===== src/rtl/uart_tx_mmio_pkg.sv =====
// Shared register offsets, serializer state encoding and STATUS bit positions
// for the memory-mapped UART transmitter.
package uart_tx_mmio_pkg;

  localparam logic [1:0] RegTxdata  = 2'd0;
  localparam logic [1:0] RegStatus  = 2'd1;
  localparam logic [1:0] RegBauddiv = 2'd2;
  localparam logic [1:0] RegCtrl    = 2'd3;

  localparam int unsigned StatusBusy  = 0;
  localparam int unsigned StatusFull  = 1;
  localparam int unsigned StatusEmpty = 2;
  localparam int unsigned StatusOvf   = 3;
  localparam int unsigned StatusCount = 8;

  typedef enum logic [1:0] {
    StIdle,
    StStart,
    StData,
    StStop
  } uart_state_e;

endpackage


===== src/rtl/uart_tx_mmio_sync_fifo.sv =====
// Synchronous FIFO with occupancy count; a push while full is accepted only
// when a pop happens in the same cycle.
module uart_tx_mmio_sync_fifo #(
  parameter int unsigned WIDTH = 8,
  parameter int unsigned DEPTH = 16
) (
  input  logic                       clk,
  input  logic                       rst_n,
  input  logic                       push,
  input  logic [WIDTH-1:0]           push_data,
  input  logic                       pop,
  output logic [WIDTH-1:0]           pop_data,
  output logic                       full,
  output logic                       empty,
  output logic [$clog2(DEPTH):0]     count
);

  localparam int unsigned AddrW = $clog2(DEPTH);
  localparam int unsigned CntW  = AddrW + 1;

  logic [WIDTH-1:0] mem_q [DEPTH];
  logic [AddrW-1:0] wptr_q, rptr_q;
  logic [CntW-1:0]  count_q, count_d;
  logic             push_ok, pop_ok;

  assign full     = (count_q == CntW'(DEPTH));
  assign empty    = (count_q == '0);
  assign count    = count_q;
  assign pop_data = mem_q[rptr_q];

  assign pop_ok  = pop & ~empty;
  assign push_ok = push & (~full | pop_ok);

  always_comb begin
    count_d = count_q;
    unique case ({push_ok, pop_ok})
      2'b10:   count_d = count_q + 1'b1;
      2'b01:   count_d = count_q - 1'b1;
      default: count_d = count_q;
    endcase
  end

  always_ff @(posedge clk or negedge rst_n) begin
    if (!rst_n) begin
      wptr_q  <= '0;
      rptr_q  <= '0;
      count_q <= '0;
    end else begin
      if (push_ok) wptr_q <= wptr_q + 1'b1;
      if (pop_ok)  rptr_q <= rptr_q + 1'b1;
      count_q <= count_d;
    end
  end

  // Storage needs no reset; empty/count gate every read.
  always_ff @(posedge clk) begin
    if (push_ok) mem_q[wptr_q] <= push_data;
  end

endmodule


===== src/rtl/uart_tx_mmio.sv =====
// Memory-mapped UART transmitter: bus register file, TX FIFO and an 8N1
// serializer driving TXD LSB first.
module uart_tx_mmio
  import uart_tx_mmio_pkg::*;
#(
  parameter int unsigned FIFO_DEPTH   = 16,
  parameter int unsigned BAUD_DIV_RST = 868
) (
  input  logic        CLK,
  input  logic        RSTN,
  input  logic        CE,
  input  logic [29:0] ADDR,
  input  logic [3:0]  WSTB,
  input  logic [31:0] DATAI,
  output logic [31:0] DATAO,
  output logic        TXD
);

  localparam int unsigned CntW = $clog2(FIFO_DEPTH) + 1;

  uart_state_e state_q, state_d;

  logic [15:0]     baud_div_q;
  logic [15:0]     baud_cnt_q;
  logic [7:0]      shreg_q;
  logic [2:0]      bit_cnt_q;
  logic            enable_q;
  logic            overflow_q;

  logic [1:0]      sel;
  logic            wr, rd;
  logic            fifo_push, fifo_pop;
  logic [7:0]      fifo_head;
  logic            fifo_full, fifo_empty;
  logic [CntW-1:0] fifo_count;
  logic            bit_end, start_ok, busy;
  logic [31:0]     status;
  logic            unused_bits;

  assign unused_bits = ^{ADDR[29:2], DATAI[31:16]};

  // ADDR is a word address, so its two LSBs are byte-address bits [3:2].
  assign sel = ADDR[1:0];
  assign wr  = CE & (|WSTB);
  assign rd  = CE & (WSTB == 4'b0000);

  assign fifo_push = wr & (sel == RegTxdata) & WSTB[0];
  assign bit_end   = (baud_cnt_q == 16'd1);
  assign start_ok  = enable_q & ~fifo_empty;

  uart_tx_mmio_sync_fifo #(
    .WIDTH(8),
    .DEPTH(FIFO_DEPTH)
  ) u_fifo (
    .clk       (CLK),
    .rst_n     (RSTN),
    .push      (fifo_push),
    .push_data (DATAI[7:0]),
    .pop       (fifo_pop),
    .pop_data  (fifo_head),
    .full      (fifo_full),
    .empty     (fifo_empty),
    .count     (fifo_count)
  );

  // Register file
  always_ff @(posedge CLK or negedge RSTN) begin
    if (!RSTN) begin
      baud_div_q <= 16'(BAUD_DIV_RST);
      enable_q   <= 1'b1;
      overflow_q <= 1'b0;
    end else begin
      if (wr && sel == RegBauddiv && WSTB[1:0] == 2'b11) begin
        baud_div_q <= (DATAI[15:0] == 16'd0) ? 16'd1 : DATAI[15:0];
      end
      if (wr && sel == RegCtrl && WSTB[0]) begin
        enable_q <= DATAI[0];
      end
      if (fifo_push && fifo_full && !fifo_pop) begin
        overflow_q <= 1'b1;
      end else if (wr && sel == RegCtrl && WSTB[0] && DATAI[1]) begin
        overflow_q <= 1'b0;
      end
    end
  end

  always_comb begin
    status                 = '0;
    status[StatusBusy]     = busy;
    status[StatusFull]     = fifo_full;
    status[StatusEmpty]    = fifo_empty;
    status[StatusOvf]      = overflow_q;
    status[StatusCount+:5] = 5'(fifo_count);
  end

  always_comb begin
    DATAO = '0;
    if (rd) begin
      unique case (sel)
        RegTxdata:  DATAO = '0;
        RegStatus:  DATAO = status;
        RegBauddiv: DATAO = {16'd0, baud_div_q};
        RegCtrl:    DATAO = {31'd0, enable_q};
        default:    DATAO = '0;
      endcase
    end
  end

  // Serializer FSM: state register
  always_ff @(posedge CLK or negedge RSTN) begin
    if (!RSTN) state_q <= StIdle;
    else       state_q <= state_d;
  end

  // Serializer FSM: next state
  always_comb begin
    state_d = state_q;
    unique case (state_q)
      StIdle:  if (start_ok) state_d = StStart;
      StStart: if (bit_end) state_d = StData;
      StData:  if (bit_end && bit_cnt_q == 3'd7) state_d = StStop;
      StStop:  if (bit_end) state_d = start_ok ? StStart : StIdle;
      default: state_d = StIdle;
    endcase
  end

  // Serializer FSM: outputs
  always_comb begin
    TXD      = 1'b1;
    busy     = 1'b1;
    fifo_pop = 1'b0;
    unique case (state_q)
      StIdle: begin
        busy     = 1'b0;
        fifo_pop = start_ok;
      end
      StStart: TXD = 1'b0;
      StData:  TXD = shreg_q[0];
      StStop:  fifo_pop = bit_end & start_ok;
      default: TXD = 1'b1;
    endcase
  end

  // Bit timing and shift datapath; BAUDDIV is sampled only at bit starts.
  always_ff @(posedge CLK or negedge RSTN) begin
    if (!RSTN) begin
      shreg_q    <= '0;
      bit_cnt_q  <= '0;
      baud_cnt_q <= 16'(BAUD_DIV_RST);
    end else if (fifo_pop) begin
      shreg_q    <= fifo_head;
      bit_cnt_q  <= '0;
      baud_cnt_q <= baud_div_q;
    end else if (state_q != StIdle) begin
      if (bit_end) begin
        baud_cnt_q <= baud_div_q;
        if (state_q == StData) begin
          shreg_q   <= {1'b0, shreg_q[7:1]};
          bit_cnt_q <= bit_cnt_q + 1'b1;
        end
      end else begin
        baud_cnt_q <= baud_cnt_q - 1'b1;
      end
    end
  end

endmodule

===== config.mk =====
export PLATFORM = ihp-sg13g2
export DESIGN_NAME = uart_tx_mmio
export DESIGN_NICKNAME = d
export VERILOG_FILES = /design/src/rtl/uart_tx_mmio_pkg.sv /design/src/rtl/uart_tx_mmio_sync_fifo.sv /design/src/rtl/uart_tx_mmio.sv
export SDC_FILE = /design/constraint.sdc
export NUM_CORES = 1
export LEC_CHECK = 0
export ABC_AREA = 1
export BUFFER_PORTS_ARGS = -buffer_cell sg13g2_buf_2
export CAP_MARGIN = 10
export CORE_AREA = 20 20 198 201
export CTS_CLUSTER_SIZE = 8
export DETAILED_ROUTE_END_ITERATION = 12
export DIE_AREA = 0 0 218 221
export PLACE_DENSITY = 0.83
export RECOVER_POWER = 100
export SYNTH_ARGS = -nofsm -noshare
export SYNTH_HDL_FRONTEND = slang
export SYNTH_SLANG_ARGS = --single-unit

===== constraint.sdc =====
create_clock -name CLK -period 1.9 [get_ports CLK]
set_clock_uncertainty 0.05 [all_clocks]
set_input_delay 0.38 -clock CLK [delete_from_list [all_inputs] [get_ports CLK]]
set_output_delay 0.38 -clock CLK [all_outputs]
set_load 0.1 [all_outputs]

==> reports/metrics.yaml, run 1 <==
floorplan:
  die_h_um: 221
  row_count: 47
  floorplan.initialDensity: 0.541
  fp.dieArea_mm2: 0.0482
  ios: 102
  core_region_area_mm2: 0.0316
  die_width_um: 218
  tap_cell_count: 0
detailed_routing:
  post_drt_wl_per_cell_um: 24.9
  final_antenna_net_count: 0
  detail_route.wirelength_um: 34000
  routed-via-count: 8279
  drt-vias-per-instance: 6.05
  detailroute.wirelength.metal3_um: 13400
  dr.first_iter.drc_count: 589
  drtPass1Iterations: 4
  wl_metal2_um: 18200
  wl_metal4_um: 2330
  drc_errors: 0
sta:
  hold-worst-slack_ps: 103
  slew-limit-headroom: 0.831
  final_period_minus_worst_setup_slack_ps: 1790
  timing_hold_violations_final: 0
  fmaxAchievable_ghz: 0.558
  layout_worst_path_cycle_share: 0.944
  final_critical_path_setup_slack_ps: 107
  fanout_violations: 1
  final-max-slew-violation-count: 0
  transition_time_at_the_pin_with_the_least_slew_margin_ps: 424
  grt_setup_unrepaired: "no"
  setup_violations: 0
worst_setup_path:
  end_kind: "flop"
  timing.critical_path.required_ps: 2100
  worst-endpoint-arrival_ps: 1990
  timing.setup.critical_path_class: "reg -> reg"
  crit_path_start_kind: "flop"
  worst-path-max-fanout: 8
global_route:
  largest_net_degree_at_the_start_of_global_routing: 17
  global_route.usage.total: 0.0939
  first_global_vias: 7994
  grt-ovfl-total: 0
  grt_pass1_wl_um: 52800
  grt_antenna_before_repair: 0
logic_synthesis:
  synthSimpleGateAreaFrac: 0.227
  synth_top_area_cell: "sg13g2_dfrbpq_1"
  yosys-mux-area-fraction: 0.00213
  syn-cell-area_mm2: 0.0171
  yosysWarningCount: 1
  yosysMostFrequentCell: "sg13g2_nand2_1"
  synthXorXnorAreaFrac: 0.0145
  ys_seq_elements: 188
  synth-seq-area-share: 0.539
  synth_comb_area_leader: "simple AND/OR/NAND/NOR gates"
  netlist_instances: 1089
  synth_flop_cell: "sg13g2_dfrbpq_1"
  compound_gate_portion_of_the_synthesized_area: 0.150
  synth_area_per_cell_um2: 15.7
  post-synth-top-area-fraction: 0.539
  netlist_top_cells_area: "sg13g2_dfrbpq_1, sg13g2_o21ai_1, sg13g2_nand2_1"
  synthDistinctLibCells: 33
  most_frequent_cells_after_synthesis: "sg13g2_nand2_1, sg13g2_dfrbpq_1, sg13g2_o21ai_1, sg13g2_nand3_1, sg13g2_inv_1"
layout:
  final_layout_size_suffix_gt1_frac: 0.110
  syn_to_final_growth_pct: 18.5
  finalNetCount: 1435
  antennaDiodeCount: 0
power_and_ir_drop:
  vdd_drop_max_uv: 14400
  total_leakage_power_nw: 830
  power-per-cell-area_mw_per_mm2: 678
cts:
  cts_hold_repair.buffers: 0
  cts.path.max_buffers: 3
  cts_made_buffers: 49
  htreeDepth: 5
  clk_root_buffer_cell: "sg13g2_buf_8"
  tritoncts_num_sinks: 188
  tritoncts: "built"
  clkLatencyLatePin_ps: 380
  clkTransAtPathRegs_ps: 30
place:
  detailedPlacementHpwl_um: 25200
  place_worst_setup_slack_ps: 105
  numPortBuffers: 41
  routabilityCongestion: 0.491
job:
  max_cap_viol_count: 0
run_status:
  violations: "max-fanout violations"
  status: "finished with violations"
hold_path:
  worst_hold_path_class: "in -> reg"
layout make-up:
type | count | area (um^2)
repair buffers | 166 | 1330
clock inverters | 4 | 21.8
clock buffers | 49 | 1500
inverters | 68 | 388
fillers | 1545 | 11300
flip-flops and latches | 188 | 9210
tie cells | 144 | 1050
multi-input cells | 749 | 6740
where the power goes:
group	switching (W)	internal [W]
logic	0.00189	0.00108
registers	0.000449	0.00656
clock network	0.00124	0.00250
cells by family after synthesis:
logic type,count (synthesis)
AND/OR/NAND/NOR,464
AO/OA/AOI/OAI,266
flip-flops,188
buffers and inverters,150
XOR/XNOR,17
multiplexers,2
other,2
per-layer routing:
metal | vias to the layer above | share of wire | track usage
Metal5 | - | 0.00097 | 0
Metal4 | 4 | 0.069 | 0.00510
Metal3 | 371 | 0.39 | 0.133
Metal2 | 3722 | 0.54 | 0.253
Metal1 | 4182 | - | -
stage by stage:
stage / cell area [um^2] / utilization / instances / setup TNS [ps] / total power, W
floorplan: 18100 / - / 1231 / -1590 / 0.00902
global placement: 18700 / 0.593 / 1306 / 0 / 0.00980
detailed placement: 18700 / 0.593 / 1306 / 0 / 0.00992
CTS: 20200 / 0.641 / 1359 / 0 / 0.0137
global route: 20200 / 0.641 / 1368 / 0 / 0.0143
finish: 20200 / 0.641 / 1368 / 0 / 0.0137
what timing repair did:
| item | in CTS | in global routing |
|---|---|---|
| endpoints found under the hold margin | 0 | 0 |
| gates resized for setup | 0 | 1 |
| setup endpoints to repair | 0 | 20 |
| setup buffers | 0 | 9 |
critical path, stage by stage (launching register included):
cell and delay, ps:
sg13g2_dfrbpq_1 260, sg13g2_inv_1 200, sg13g2_nor2_1 240, sg13g2_buf_1 250, sg13g2_buf_8 130, sg13g2_a22oi_1 60
sg13g2_a21oi_1 130, sg13g2_o21ai_1 150, sg13g2_nand3_1 70, sg13g2_o21ai_1 50, sg13g2_o21ai_1 80
state kept, by name, summed over array words and instances, names as in the netlist, 2 cells and up:
name and count:
u_fifo.count 5, shreg_q 8, state_q 2, u_fifo.rptr_q 4, u_fifo.mem_q 128, u_fifo.wptr_q 4, baud_div_q 16, baud_cnt_q 16
bit_cnt_q 3
cells in the final DEF (no fill, tap or decap), types with 5 or more instances in the layout:
cell	instances
sg13g2_nand2_1	203
sg13g2_dfrbpq_1	188
sg13g2_o21ai_1	171
sg13g2_tiehi	128
sg13g2_buf_1	122
sg13g2_nand3_1	75
sg13g2_inv_1	68
sg13g2_nand2b_1	61
sg13g2_a21oi_1	43
sg13g2_nor2_1	42
sg13g2_buf_2	39
sg13g2_a22oi_1	35
sg13g2_buf_8	35
sg13g2_nor2_2	24
sg13g2_nand2_2	24
sg13g2_tielo	16
sg13g2_buf_16	16
sg13g2_nor3_1	15
sg13g2_xnor2_1	14
sg13g2_a221oi_1	11
sg13g2_a21o_1	6
sg13g2_nor4_1	5
path summary, 6_finish.rpt:
kind                               startpoint                 end  slack (ps)  cells after the start
setup / recovery             u_fifo.rptr_q[1]          shreg_q[4]         110                     10
hold / removal                       DATAI[8]       baud_div_q[8]         100                      2
setup reg to reg             u_fifo.rptr_q[1]          shreg_q[4]         110                     10
hold reg to reg            u_fifo.mem_q[9][6]  u_fifo.mem_q[9][6]         230                      2
max in group asynchronous                RSTN          shreg_q[2]        1000                      3
min in group asynchronous                RSTN      baud_div_q[11]         280                      1
Note: power is estimated with default switching activity, not from simulation.
==> run 2: changes to the inputs <==
--- a/config.mk
+++ b/config.mk
@@ -8,11 +8,12 @@
 export ABC_AREA = 1
 export BUFFER_PORTS_ARGS = -buffer_cell sg13g2_buf_2
 export CAP_MARGIN = 10
-export CORE_AREA = 20 20 198 201
+export CORE_AREA = 20 20 228 231
+export CTS_BUF_LIST = sg13g2_buf_8
 export CTS_CLUSTER_SIZE = 8
 export DETAILED_ROUTE_END_ITERATION = 12
-export DIE_AREA = 0 0 218 221
-export PLACE_DENSITY = 0.83
+export DIE_AREA = 0 0 248 251
+export PLACE_DENSITY = 0.66
 export RECOVER_POWER = 100
 export SYNTH_ARGS = -nofsm -noshare
 export SYNTH_HDL_FRONTEND = slang
==> reports/metrics.yaml, run 2 (synthesized netlist as in run 1, its figures left out) <==
run_status:
  status: "finished with violations"
  violations: "max-fanout violations"
sta:
  final_period_minus_worst_setup_slack_ps: 1740
  final_critical_path_setup_slack_ps: 163
  fanout_violations: 1
  timing_hold_violations_final: 0
  fmaxAchievable_ghz: 0.576
  slew-limit-headroom: 0.822
  grt_setup_unrepaired: "no"
  final-max-slew-violation-count: 0
  transition_time_at_the_pin_with_the_least_slew_margin_ps: 445
  setup_violations: 0
  layout_worst_path_cycle_share: 0.914
layout:
  syn_to_final_growth_pct: 15.7
  mostFrequentLayoutCell: "sg13g2_nand2_1"
  registers_with_the_most_flip_flops: "u_fifo.mem_q x128, baud_cnt_q x16, baud_div_q x16"
  largest_register_ffs: 128
  fillers: 2617
  final_layout_size_suffix_gt1_frac: 0.112
  finish.utilization: 0.457
  largest-register: "u_fifo.mem_q"
  layout.cells.non_filler: 1356
  finalNetCount: 1423
  final_area_mm2: 0.0198
  mostFrequentLayoutCells: "sg13g2_nand2_1, sg13g2_dfrbpq_1, sg13g2_o21ai_1"
  antennaDiodeCount: 0
floorplan:
  core_region_area_mm2: 0.0432
  tap_cell_count: 0
  die_width_um: 248
  fp.dieArea_mm2: 0.0622
  die_h_um: 251
  row_count: 55
  ios: 102
  floorplan.initialDensity: 0.395
detailed_routing:
  final_antenna_net_count: 0
  drc_errors: 0
  drtPass1Iterations: 5
  drt-vias-per-instance: 5.80
  dr.first_iter.drc_count: 365
  post_drt_wl_per_cell_um: 24.3
  detail_route.wirelength_um: 33000
  routed-via-count: 7871
global_route:
  grt-ovfl-total: 0
  grt_antenna_before_repair: 0
  first_global_vias: 7849
  grt_pass1_wl_um: 51300
  global_route.usage.total: 0.0708
  largest_net_degree_at_the_start_of_global_routing: 17
cts:
  clkTransAtPathRegs_ps: 30
  clk_root_buffer_cell: "sg13g2_buf_8"
  cts.path.max_buffers: 3
  htreeDepth: 5
  cts_hold_repair.buffers: 0
  cts_made_buffers: 49
  tritoncts: "built"
  clkLatencyLatePin_ps: 310
  tritoncts_num_sinks: 188
  post_cts.resized_instances: 0
  postCtsSetupRepairBufs: 0
power_and_ir_drop:
  vdd_drop_max_uv: 14900
  total_leakage_power_nw: 1550
  final_total_power_w: 0.0128
  power-per-cell-area_mw_per_mm2: 649
place:
  numPortBuffers: 41
  place_worst_setup_slack_ps: 158
  placed_cells: 1303
  post_dp_cell_area_mm2: 0.0186
  detailedPlacementHpwl_um: 25300
  routabilityCongestion: 0.516
worst_setup_path:
  timing.setup.critical_path_class: "reg -> reg"
  timing.critical_path.required_ps: 2010
  end_kind: "flop"
  crit_path_start_kind: "flop"
  worst-path-max-fanout: 8
  worst-endpoint-arrival_ps: 1850
hold_path:
  worst_hold_path_class: "in -> reg"
job:
  max_cap_viol_count: 0
==> run 2: cell count changes in the layout (fill, tap and decap cells not counted), moves of 3 or more <==
cell	before	now
sg13g2_buf_2	39	47
sg13g2_buf_4	3	0
sg13g2_buf_16	16	0
sg13g2_buf_8	35	49
sg13g2_buf_1	122	107
==> run 2: worst paths after layout <==
kind / start / endpoint / slack (ps) / depth (start not counted)
max: baud_cnt_q[0] / u_fifo.mem_q[15][7] / 160 / 14
max in group asynchronous: RSTN / shreg_q[5] / 1030 / 3
min in group asynchronous: RSTN / baud_div_q[5] / 440 / 2
min reg2reg: u_fifo.mem_q[8][0] / u_fifo.mem_q[8][0] / 230 / 2
min: DATAI[0] / enable_q / 180 / 2
max reg2reg: baud_cnt_q[0] / u_fifo.mem_q[15][7] / 160 / 14
==> run 2: final cells by class <==
class | count | area, um^2 | share of cell area
inverters | 68 | 386 | 0.0196
flip-flops and latches | 188 | 9210 | 0.466
multi-input cells | 749 | 6740 | 0.341
repair buffers | 154 | 1200 | 0.0609
tie cells | 144 | 1050 | 0.0529
clock buffers | 49 | 1160 | 0.0585
clock inverters | 4 | 21.8 | 0.00110
==> run 2: critical path, cell delays in order, from the launching register on <==
cell,delay [ps]
sg13g2_dfrbpq_1,230
sg13g2_inv_4,50
sg13g2_nor2_2,70
sg13g2_nand2_1,80
sg13g2_nor2_2,70
sg13g2_nand2_2,70
sg13g2_nand2_2,60
sg13g2_nand2_2,90
sg13g2_nand2_2,50
sg13g2_nand2_2,90
sg13g2_buf_1,140
sg13g2_nor2_2,140
sg13g2_nand2_2,150
sg13g2_buf_2,160
sg13g2_o21ai_1,110
==> run 2: report_power, final <==
| group | total (W) | internal, W | switching (W) |
|---|---|---|---|
| Clock | 0.00300 | 0.00189 | 0.00110 |
| Combinational | 0.00284 | 0.00103 | 0.00181 |
| Sequential | 0.00700 | 0.00656 | 0.000435 |
==> run 2: routing by layer <==
layer	vias up	routed length (um)	GRT usage
Metal5	-	12	0
Metal4	2	1070	0.00128
Metal3	155	14800	0.114
Metal2	3556	17100	0.175
Metal1	4158	-	-
==> run 2: stage by stage <==
stage | hold WS, ps | setup TNS (ps)
after floorplan | 215 | -1590
after global placement | 226 | 0
after detailed placement | 228 | 0
after CTS | 152 | 0
after global routing | 164 | 0
final | 182 | 0
